## src/rtl/pie_decoder.sv

```systemverilog
// PIE decoder: measures reader-to-tag symbols rising edge to rising edge,
// tracks delimiter / data-0 / RTCAL / TRCAL framing and slices data bits
// against pivot = RTCAL/2. All outputs are registered.
module pie_decoder #(
   parameter int unsigned DELIM_MIN = 3,
   parameter int unsigned MIN_SYM   = 4,
   parameter int unsigned LEN_W     = 6
) (
   input  logic             clk,
   input  logic             rst,
   input  logic             in_pie,
   output logic             out_bit,
   output logic             out_valid,
   output logic             frame_start,
   output logic             preamble_det,
   output logic [LEN_W-1:0] rtcal_len,
   output logic [LEN_W-1:0] trcal_len,
   output logic             error,
   output logic             busy
);

   localparam logic [LEN_W-1:0] MaxLen   = {LEN_W{1'b1}};
   localparam logic [LEN_W-1:0] DelimMin = LEN_W'(DELIM_MIN);
   localparam logic [LEN_W-1:0] MinSym   = LEN_W'(MIN_SYM);

   typedef enum logic [2:0] {StIdle, StSync0, StRtcal, StFirst, StData} state_e;

   state_e           state_q, state_d;
   logic             in_q;
   logic [LEN_W-1:0] low_cnt_q, low_cnt_d;
   logic [LEN_W-1:0] sym_cnt_q, sym_cnt_d;
   logic [LEN_W-1:0] rtcal_d, trcal_d;
   logic             out_bit_d, out_valid_d, frame_start_d, preamble_d, error_d;

   logic             edge_det, delim, timeout, data_bit;
   logic [LEN_W-1:0] sym_len, pivot;

   assign edge_det = in_pie & ~in_q;
   // Symbol length is the counter value before the reload on this edge.
   assign sym_len  = sym_cnt_q;
   assign delim    = edge_det && (low_cnt_q >= DelimMin);
   assign timeout  = !edge_det && (sym_cnt_q == MaxLen);
   assign pivot    = rtcal_len >> 1;
   assign data_bit = (sym_len >= pivot);
   assign busy     = (state_q != StIdle);

   // Saturating low-run and symbol-length counters.
   always_comb begin
      low_cnt_d = low_cnt_q;
      sym_cnt_d = sym_cnt_q;
      if (in_pie) begin
         low_cnt_d = '0;
      end else if (low_cnt_q != MaxLen) begin
         low_cnt_d = low_cnt_q + 1'b1;
      end
      if (edge_det) begin
         sym_cnt_d = LEN_W'(1);
      end else if (sym_cnt_q != MaxLen) begin
         sym_cnt_d = sym_cnt_q + 1'b1;
      end
   end

   // Framing FSM next state and registered-output next values.
   always_comb begin
      state_d       = state_q;
      rtcal_d       = rtcal_len;
      trcal_d       = trcal_len;
      out_bit_d     = out_bit;
      out_valid_d   = 1'b0;
      frame_start_d = 1'b0;
      preamble_d    = 1'b0;
      error_d       = 1'b0;
      if (delim) begin
         // Delimiter restarts framing from any state.
         frame_start_d = 1'b1;
         state_d       = StSync0;
      end else if (edge_det) begin
         case (state_q)
            StSync0: begin
               if (sym_len >= MinSym) begin
                  state_d = StRtcal;
               end else begin
                  error_d = 1'b1;
                  state_d = StIdle;
               end
            end
            StRtcal: begin
               if (sym_len >= MinSym) begin
                  rtcal_d = sym_len;
                  state_d = StFirst;
               end else begin
                  error_d = 1'b1;
                  state_d = StIdle;
               end
            end
            StFirst: begin
               // Anything longer than RTCAL here can only be TRCAL.
               if (sym_len > rtcal_len) begin
                  trcal_d    = sym_len;
                  preamble_d = 1'b1;
               end else begin
                  out_bit_d   = data_bit;
                  out_valid_d = 1'b1;
               end
               state_d = StData;
            end
            StData: begin
               if ((sym_len >= MinSym) && (sym_len <= rtcal_len)) begin
                  out_bit_d   = data_bit;
                  out_valid_d = 1'b1;
               end else begin
                  error_d = 1'b1;
                  state_d = StIdle;
               end
            end
            default: state_d = StIdle;
         endcase
      end else if (timeout) begin
         // A stalled line mid-preamble is a violation; in DATA it ends the frame.
         case (state_q)
            StSync0, StRtcal, StFirst: begin
               error_d = 1'b1;
               state_d = StIdle;
            end
            StData:  state_d = StIdle;
            default: state_d = state_q;
         endcase
      end
   end

   // State, counters and output registers with synchronous reset.
   always_ff @(posedge clk) begin
      if (rst) begin
         state_q      <= StIdle;
         in_q         <= 1'b1;
         low_cnt_q    <= '0;
         sym_cnt_q    <= '0;
         rtcal_len    <= '0;
         trcal_len    <= '0;
         out_bit      <= 1'b0;
         out_valid    <= 1'b0;
         frame_start  <= 1'b0;
         preamble_det <= 1'b0;
         error        <= 1'b0;
      end else begin
         state_q      <= state_d;
         in_q         <= in_pie;
         low_cnt_q    <= low_cnt_d;
         sym_cnt_q    <= sym_cnt_d;
         rtcal_len    <= rtcal_d;
         trcal_len    <= trcal_d;
         out_bit      <= out_bit_d;
         out_valid    <= out_valid_d;
         frame_start  <= frame_start_d;
         preamble_det <= preamble_d;
         error        <= error_d;
      end
   end

endmodule

```

## config.mk

```make
export PLATFORM = ihp-sg13g2
export DESIGN_NAME = pie_decoder
export DESIGN_NICKNAME = d
export VERILOG_FILES = /design/src/rtl/pie_decoder.sv
export SDC_FILE = /design/constraint.sdc
export NUM_CORES = 1
export LEC_CHECK = 0
export BUFFER_PORTS_ARGS = -buffer_cell sg13g2_buf_4
export CORE_UTILIZATION = 53
export DETAILED_ROUTE_END_ITERATION = 8
export PLACE_DENSITY = 0.87
export SYNTH_ARGS = -nofsm -noshare
export SYNTH_HDL_FRONTEND = slang
export SYNTH_SLANG_ARGS = --single-unit
```

## constraint.sdc

```tcl
create_clock -name clk -period 1.24 [get_ports clk]
set_clock_uncertainty 0.05 [all_clocks]
set_input_delay 0.062 -clock clk [delete_from_list [all_inputs] [get_ports clk]]
set_output_delay 0.062 -clock clk [all_outputs]
set_load 0.02 [all_outputs]
```

==> results of run 1 <==
## worst min path at each step
stage	end	from	slack [ns]
finish	state_q[1]	rst	0.04
global route	state_q[1]	rst	0.03
CTS	low_cnt_q[0]	rst	0.004
detailed placement	low_cnt_q[0]	in_pie	0.24
global placement	low_cnt_q[0]	in_pie	0.24
floorplan	low_cnt_q[2]	in_pie	0.15
## stage by stage
| stage | power (mW) | area (um^2) | hold WS, ns | setup TNS (ns) | utilization [%] |
|---|---|---|---|---|---|
| final | 2.12 | 4330 | 0.0444 | -0.239 | 72.8 |
| after global routing | 2.19 | 4330 | 0.0306 | -0.854 | 72.8 |
| after CTS | 2.12 | 4260 | 0.00363 | 0 | 71.5 |
| after detailed placement | 1.57 | 4000 | 0.240 | -0.287 | 67.3 |
| after global placement | 1.56 | 4000 | 0.242 | 0 | 67.3 |
| after floorplan | 1.54 | 3570 | 0.147 | 0 | - |
## cells by family (layout without fill, tap and decap cells)
family                 Yosys count  count (layout)  synth area share [%]
AND/OR/NAND/NOR                 92              92                  26.0
AO/OA/AOI/OAI                   33              33                  10.5
flip-flops                      33              33                  48.4
buffers and inverters           22              91                  6.08
multiplexers                    13              13                  7.06
XOR/XNOR                         4               4                  1.74
other                            1              33                 0.217
## Yosys cell counts
master | instances | area share [%]
and3_1 | 1 | 0.38
dfrbpq_1 | 33 | 48
tiehi | 1 | 0.22
a21oi_1 | 12 | 3.3
nor3_1 | 5 | 1.4
or2_1 | 4 | 1.1
a21oi_2 | 1 | 0.43
nor2b_1 | 23 | 6.2
or3_1 | 1 | 0.38
buf_8 | 1 | 0.71
nand2_1 | 9 | 2.0
or4_2 | 1 | 0.49
or4_1 | 3 | 1.3
inv_8 | 1 | 0.54
xnor2_1 | 3 | 1.3
nand3_1 | 8 | 2.2
o21ai_1 | 11 | 3.0
buf_4 | 5 | 2.2
xor2_1 | 1 | 0.43
nor2b_2 | 1 | 0.38
nand4_1 | 2 | 0.65
nor2_1 | 15 | 3.3
and2_1 | 5 | 1.4
mux2_1 | 13 | 7.1
and4_1 | 3 | 1.3
nand2b_1 | 7 | 1.9
a221oi_1 | 7 | 3.0
a21o_1 | 2 | 0.76
inv_1 | 11 | 1.8
nor4_1 | 2 | 0.65
buf_1 | 4 | 0.87
and4_2 | 1 | 0.49
nor4_2 | 1 | 0.65
## registers in the layout (all words and copies together), names as in the netlist
signal and flops:
rtcal_len 6, error 1, sym_cnt_q 6, low_cnt_q 6
out_bit 1, in_q 1, trcal_len 6, out_valid 1
state_q 3, preamble_det 1, frame_start 1
## power by group
part	internal, mW	switching (mW)	total (mW)
combinational	0.0420	0.0615	0.103
sequential	1.45	0.0109	1.46
clock	0.282	0.267	0.549
## worst reg2reg max path: stages, from the launching register on
cell	delay, ns
dfrbpq_2	0.19
nor4_2	0.19
nand3_1	0.15
buf_4	0.11
or2_2	0.19
buf_1	0.10
mux2_1	0.12
nor2_1	0.05
## routing by layer
metal,up-vias,global-route usage (%),routed length (um)
Metal5,-,0,0
Metal2,711,18.9,3360
Metal3,52,9.46,2320
Metal1,873,-,-
Metal4,0,0.331,318
## what timing repair did
action	4_1_cts	5_1_grt
endpoints found under the hold margin	1	1
gates resized for setup	0	10
hold buffers	1	1
pin swaps	2	9
setup buffers	6	3
endpoints found under the setup margin	13	18
## cell type report
type                    count  area [um^2]  share of cell area (%)
clock buffers               9          131                    3.02
clock inverters             7         38.1                   0.880
inverters                  12         78.0                    1.80
multi-input cells         142         1560                    35.9
flip-flops and latches     33         1620                    37.5
tie cells                  33          240                    5.53
repair buffers             63          664                    15.3
==> impl_results.md, run 1 <==
* Die footprint at 13,100 um^2
* Mapped cell area at 3340 um^2
* Worst reg2reg path depth at 7
* Worst Setup Slack, final at -0.0503 ns
* R2R Setup Slk at -0.05 ns
* Dpl ws at -0.0337 ns
* All-layer global routing usage at 6.86%
* Critical Path Fanout Max at 6
* DR pass1 iterations at 4
* Clock insertion delay at the later pin of the skew report at 0.23 ns
* DR DRC count at 0
* Delay-heaviest family, CP: simple AND/OR/NAND/NOR gates
* Register area share after synthesis at 48.4%
* Worst-margin pin slew at 0.201 ns
* Routability congestion estimate at 0.452
* Reg clk slew, reported paths at 0.04 ns
* Synth cell types at 33
* Std cell rows at 20
* Number of diodes at 0
* WL/cell at 20.1 um
* VDD IR max at 3440 uV
* Launching point of the worst reg2reg path: low_cnt_q[5]
* Detailed Route WL at 6000 um
* Failing checks: setup timing
* Crit start category: flip-flop
* Highest-count cells in the layout ignoring fill and taps: buf_1, tiehi, buf_4
* Worst r2r dst: rtcal_len[5]
* Worst Path Buf+Inv at 2
* Via count at 1,636
* Crit Path Category: reg -> reg
* Clk buf depth at 2
* Yosys reg bits at 33
* DIE HEIGHT at 114 um
* PortBufs at 20
* Slew Viols, Final at 0
* Via density at 5.47
* Commonest non-fill, non-tap cell in the layout: buf_1
* Yosys warnings at 1
* Slew headroom at 92.0%
* Final Cycle Share at 104%
* DR iter-0 viols at 134
* Die width at 114 um
* Crit path to: rtcal_len[5]
* Worst min-delay path class: in -> reg
* CP Cell Sequence: nor4_2 > nand3_1 > buf_4 > or2_2 > buf_1 > mux2_1 > nor2_1
* Critical Path Slowest Stage Cell: dfrbpq_2
* Cells after DPL at 274
* Worst path max stage delay at 0.19 ns
* Post-Synthesis Cells at 198
* Global-route wire length before repair at 9820 um
* I/O pin cnt at 21
* # Taps at 0
* Core area at 5950 um^2
* Pwr/cell area at 488 nW/um^2
* RSZ-0062 raised after global routing: yes
* Fmax at 0.775 GHz
* Htree depth at 3
* Mean Syn Cell Area at 16.9 um^2
* Worst EP required at 1.29 ns
* Clock period minus worst slack at 1.29 ns
* Clk sink count at 33
* Pin count of the biggest net entering global routing at 9
* Max Cap Viol at 0
* Initial antenna violation count at 0
* Root Driver: buf_4
* Final setup vio count at 13
* Starting Density at 56.1%
* Vias in the first global route at 1,667
* Global route overflow at 0
* CP Capture Type: flip-flop
* Number of fill cells in the layout at 276
* Hold path cells at 3
* Fin cells at 299
* WP depth at 7
* Synth-to-layout area growth at 29.7%
* Crit path DAT at 1.34 ns
* CTS tree: built
* Outcome: complete, but fails checks
* Final Hold Vio Count at 0
* HPWL reported at the end of detailed placement at 4330 um
* Leak Pwr at 127 nW
* Max-fanout violation count at 0
* Total Nets Final at 297
* CP Launch Point: low_cnt_q[5]
* DRT antenna net count at 0
* Fraction of layout cells with a size suffix above 1 at 17.1%
* Num CTS Buffers at 9
Note: power is estimated with default switching activity, not from simulation.
==> inputs of run 2 (changes only) <==
Settings changed: SETUP_SLACK_MARGIN from default to 0.5.
==> run 2 against run 1 <==
Sequential share of layout area decreased by 2.7 points. Largest power group unchanged. Largest cell class unchanged. Utilization increased by 6.8 points. The flow still finishes with violations (setup timing). Die area unchanged. Clock power hardly changed. Critical path type unchanged. Setup slack better by 0.050 ns. Via count up 13%.
==> impl_results.md, run 2 (synthesized netlist as in run 1, its figures left out) <==
* WL/cell at 22.2 um (+11%)
* Pwr/cell area at 453 nW/um^2 (-7.2%)
* CP Capture Type: flip-flop
* Root Driver: buf_4
* HP Start: in_pie
* Global route overflow at 0 (unchanged)
* Hold path endpoint: low_cnt_q[0]
* Launching point of the worst reg2reg path: sym_cnt_q[3]
* Crit Path Category: reg -> reg
* Final setup vio count at 1 (-12)
* Std cell rows at 20 (unchanged)
* Outcome: complete, but fails checks
* Clk buf depth at 2 (unchanged)
* RSZ-0062 raised after global routing: yes
* P_int at 1.80 mW (+1.3%)
* Worst Setup Slack, final at -0.000167 ns (+0.0501 ns)
* Initial antenna violation count at 0 (unchanged)
* Global-route wire length before repair at 10,300 um (+4.6%)
* # Taps at 0 (unchanged)
* Crit start category: flip-flop
* Total Nets Final at 318 (+7.1%)
* Vias in the first global route at 1,721 (+3.2%)
* Worst min-delay path class: in -> reg
* Max-fanout violation count at 0 (unchanged)
* All-layer global routing usage at 7.33% (+0.47 points)
* Num CTS Buffers at 9 (unchanged)
* HPWL reported at the end of detailed placement at 4190 um (-3.0%)
* TNS Setup at -0.000167 ns (+0.238 ns)
* Final Hold Vio Count at 0 (unchanged)
* Worst r2r dst: error
* Max Cap Viol at 0 (unchanged)
* Number of diodes at 0 (unchanged)
* Slew Viols, Final at 0 (unchanged)
* Clk sink count at 33 (unchanged)
* Dpl ws at 0.0282 ns (+0.0619 ns)
* Reg clk slew, reported paths at 0.04 ns (about the same)
* Combinational Power Share at 6.2% (+1.3 points)
* Worst reg2reg path depth at 6 (-1)
* Detailed Route WL at 7110 um (+19%)
* Clock insertion delay at the later pin of the skew report at 0.23 ns (about the same)
* VDD IR max at 2700 uV (-22%)
* Via density at 5.79 (+5.9%)
* Worst EP required at 1.29 ns (about the same)
* Leak Pwr at 117 nW (-8.1%)
* WL Metal3 at 2790 um (+20%)
* Die width at 114 um (unchanged)
* Clock period minus worst slack at 1.24 ns (-0.0501 ns)
* Core area at 5950 um^2 (unchanged)
* Worst-margin pin slew at 0.236 ns (+0.0352 ns)
* DR iter-0 viols at 215 (+60%)
* Clock share of power at 25.5% (-0.4 points)
* DRT antenna net count at 0 (unchanged)
* Highest-count cells in the layout ignoring fill and taps: buf_1, tiehi, buf_4
* Critical Path Fanout Max at 4 (-2)
* Wl on Metal2 at 3820 um (+14%)
* Failing checks: setup timing
* Htree depth at 3 (unchanged)
* Metal4 routed WL at 476 um (+50%)
* Commonest non-fill, non-tap cell in the layout: buf_1
* Synth-to-layout area growth at 41.7%
* DR DRC count at 0 (unchanged)
* Sw power at 0.347 mW (+2.3%)
* PortBufs at 20 (unchanged)
* Sequential power share at 68.3% (-0.9 points)
* I/O pin cnt at 21 (unchanged)
* Final Cycle Share at 100% (-4.0 points)
* R2R Setup Slk at -0.0002 ns (+0.05 ns)
* DIE HEIGHT at 114 um (unchanged)
* Pin count of the biggest net entering global routing at 9 (unchanged)
* Slew headroom at 90.6% (-1.4 points)
* Via count at 1,854 (+13%)
* Switching Fraction at 16.2% (+0.13 points)
* Die footprint at 13,100 um^2 (unchanged)
* Fmax at 0.806 GHz (+4.0%)
* Crit path DAT at 1.29 ns (-0.05 ns)
* DR pass1 iterations at 4 (unchanged)
* Hold path cells at 3 (unchanged)
* Fraction of layout cells with a size suffix above 1 at 29.4% (+12 points)
* CTS tree: built
* Routability congestion estimate at 0.448 (-0.75%)
* Starting Density at 56.1% (unchanged)
==> run 2: per-stage QoR <==
step,hold WS (ns),std cells,utilization [%],area (um^2),power (mW)
2_1_floorplan,0.147,230,-,3640,1.54
3_3_place_gp,0.173,274,68.0,4040,1.57
3_5_place_dp,0.175,274,68.0,4040,1.57
4_1_cts,0.00627,308,76.1,4530,2.14
5_1_grt,0.0158,320,79.5,4730,2.22
6_report,0.0327,320,79.5,4730,2.15
==> run 2: worst max path at each step <==
stage / start / end / slack [ns]
2_1_floorplan: low_cnt_q[2] / trcal_len[5] / 0.05
3_3_place_gp: sym_cnt_q[4] / rtcal_len[4] / 0.03
3_5_place_dp: sym_cnt_q[4] / error / 0.03
4_1_cts: low_cnt_q[2] / rtcal_len[0] / 0.07
5_1_grt: sym_cnt_q[3] / rtcal_len[5] / -0.04
6_report: sym_cnt_q[3] / error / -0.0002
==> run 2: routing by layer <==
| metal | global-route usage [%] | part of all wire (%) |
|---|---|---|
| Metal2 | 20.4 | 54 |
| Metal3 | 10.2 | 39 |
| Metal4 | 0 | 6.7 |
| Metal5 | 0 | 0.34 |
==> run 2: final cells by class <==
type / count / area (um^2)
Inverter: 12 / 78.0
Clock buffer: 9 / 131
Timing Repair Buffer: 84 / 1010
Tie cell: 33 / 240
Fill cell: 224 / 1220
Multi-Input combinational cell: 142 / 1590
Clock inverter: 7 / 38.1
Sequential cell: 33 / 1650
==> run 2: power by group through the flow <==
| stage | Combinational [mW] | Sequential, mW | Clock (mW) |
|---|---|---|---|
| final | 0.132 | 1.47 | 0.548 |
| after global routing | 0.144 | 1.46 | 0.616 |
| after CTS | 0.119 | 1.46 | 0.561 |
| after detailed placement | 0.0944 | 1.48 | 0 |
| after global placement | 0.0924 | 1.48 | 0 |
| after floorplan | 0.0614 | 1.48 | 0 |
==> run 2: what timing repair did <==
item	CTS	global route
hold buffers	1	0
endpoints found under the hold margin	1	0
endpoints found under the setup margin	36	38
setup buffers	17	12
resized for setup	28	23
pin swaps	7	10
==> run 2: worst max-delay path: stages, from the launching register on <==
cell and delay (ns):
dfrbpq_1 0.22, nor4_2 0.21, buf_2 0.14, nand4_1 0.14, mux2_1 0.16, nor4_2 0.09, a21o_1 0.11
==> inputs of run 3 (changes only) <==
Settings changed: PLACE_DENSITY 0.87 to 0.86.
==> run 3 against run 2 <==
Cell count is 1.9% lower. The flow still finishes with violations (setup timing). Highest routed layer is now Metal4. Critical path type unchanged. Die area unchanged. Non-clock buffer count fell by 6. Largest cell class unchanged.
==> impl_results.md, run 3 (synthesized netlist as in run 1, its figures left out) <==
* Num CTS Buffers at 9 (unchanged)
* DR pass1 iterations at 4 (unchanged)
* Final Cycle Share at 102% (+1.7 points)
* RSZ-0062 raised after global routing: yes
* Die footprint at 13,100 um^2 (unchanged)
* Critical Path Fanout Max at 6 (+2)
* I/O pin cnt at 21 (unchanged)
* DRT antenna net count at 0 (unchanged)
* Highest-count cells in the layout ignoring fill and taps: tiehi, buf_1, buf_4
* GR Util Metal2 at 20.1% (-0.26 points)
* Core area at 5950 um^2 (unchanged)
* Std cell rows at 20 (unchanged)
* Clock insertion delay at the later pin of the skew report at 0.23 ns (about the same)
* WL/cell at 23.6 um (+6.3%)
* Hold_buf cts at 0 (-1)
* Initial antenna violation count at 0 (unchanged)
* Pwr/cell area at 450 nW/um^2 (-0.72%)
* Synth-to-layout area growth at 42.1%
* Outcome: complete, but fails checks
* DIE HEIGHT at 114 um (unchanged)
* Crit start category: flip-flop
* VDD IR max at 6900 uV (+160%)
* HPWL reported at the end of detailed placement at 4660 um (+11%)
* All-layer global routing usage at 7.26% (-0.072 points)
* Clk sink count at 33 (unchanged)
* Hold path endpoint: low_cnt_q[0]
* Placed cell area at 4070 um^2 (+0.58%)
* Htree depth at 3 (unchanged)
* CP Capture Type: flip-flop
* Worst min-delay path class: in -> reg
* Slew Viols, Final at 0 (unchanged)
* Launching point of the worst reg2reg path: low_cnt_q[3]
* Metal3 usage at 9.99% (-0.17 points)
* Detailed Route WL at 7410 um (+4.3%)
* Max-fanout violation count at 0 (unchanged)
* DR iter-0 viols at 132 (-39%)
* Worst Setup Slack, final at -0.0207 ns (-0.0206 ns)
* Die width at 114 um (unchanged)
* Number of fill cells in the layout at 231 (+3.1%)
* Leak Pwr at 116 nW (-0.17%)
* Slew headroom at 91.4% (+0.78 points)
* Max Cap Viol at 0 (unchanged)
* Crit path DAT at 1.31 ns (+0.02 ns)
* Vias in the first global route at 1,715 (-0.35%)
* Worst-margin pin slew at 0.217 ns (-0.0196 ns)
* Final setup vio count at 4 (+3)
* Routability congestion estimate at 0.451 (+0.56%)
* R2R Setup Slk at -0.02 ns (-0.02 ns)
* HP Start: in_pie
* Fraction of layout cells with a size suffix above 1 at 30.3% (+0.88 points)
* Crit Path Category: reg -> reg
* Clock period minus worst slack at 1.26 ns (+0.0206 ns)
* Fmax at 0.793 GHz (-1.6%)
* Number of diodes at 0 (unchanged)
* Worst r2r dst: rtcal_len[4]
* Hold path cells at 3 (unchanged)
* DR DRC count at 0 (unchanged)
* Global route overflow at 0 (unchanged)
* Root Driver: buf_4
* Via density at 5.76 (-0.56%)
* Pin count of the biggest net entering global routing at 9 (unchanged)
* Final Hold Vio Count at 0 (unchanged)
* CTS tree: built
* Total Nets Final at 312 (-1.9%)
* # Taps at 0 (unchanged)
* Metal4 GRT Util at 0.147% (+0.15 points)
* PortBufs at 20 (unchanged)
* Busiest layer in global routing: Metal2
* Global-route wire length before repair at 10,300 um (+0.63%)
* Clk buf depth at 2 (unchanged)
* Worst EP required at 1.29 ns (about the same)
* Final Hold Slack at 0.0237 ns (-0.00897 ns)
* Design area at 4750 um^2 (+0.27%)
* Failing checks: setup timing
* Worst reg2reg path depth at 5 (-1)
* Starting Density at 56.1% (unchanged)
* Via count at 1,809 (-2.4%)
* Reg clk slew, reported paths at 0.04 ns (about the same)
## run 3: power breakdown
part           total, mW  internal (mW)  switching, mW
Combinational      0.126         0.0538         0.0721
Sequential          1.47           1.46         0.0105
Clock              0.545          0.282          0.262
Total               2.14           1.79          0.345
## run 3: worst max path at each step
stage	start	endpoint	cells after the start
2_1_floorplan	low_cnt_q[2]	trcal_len[5]	5
3_5_place_dp	rtcal_len[5]	trcal_len[0]	5
5_1_grt	low_cnt_q[3]	rtcal_len[4]	5
3_3_place_gp	sym_cnt_q[3]	trcal_len[2]	5
6_report	low_cnt_q[3]	rtcal_len[4]	5
4_1_cts	low_cnt_q[2]	rtcal_len[0]	5
## run 3: cell type report
type | instances | area, um^2 | share of cell area [%]
Clock buffer | 9 | 131 | 2.75
Inverter | 12 | 78.0 | 1.64
Clock inverter | 7 | 38.1 | 0.803
Timing Repair Buffer | 78 | 1010 | 21.2
Multi-Input combinational cell | 142 | 1610 | 33.9
Tie cell | 33 | 240 | 5.05
Sequential cell | 33 | 1650 | 34.7
## run 3: per-stage QoR
step                cells  setup slack [ns]  power (mW)  TNS, ns  utilization (%)
global placement      279            0.0121        1.57        0             68.4
finish                314           -0.0207        2.14  -0.0473             79.8
CTS                   309            0.0372        2.12        0             75.4
global route          314            -0.101        2.20    -1.22             79.8
floorplan             230            0.0511        1.54        0                -
detailed placement    279           -0.0327        1.58   -0.279             68.4
## run 3: worst max-delay path, stage by stage, from the launching register on
cell and delay [ns]:
dfrbpq_2 0.19, nor4_2 0.17, nand3_1 0.21, or2_2 0.25, mux2_1 0.16, nor2b_1 0.10
## run 3: timing repair
item                       CTS  global route
pin swaps                   14            10
gates cloned                 0             0
setup endpoints to repair   38            39
setup buffers               14             5
resized for setup           32            27
## run 3: routing by layer
metal,up-vias,routed length (um)
Metal1,904,-
Metal2,815,4070
Metal3,90,2810
Metal4,0,537
Metal5,-,0
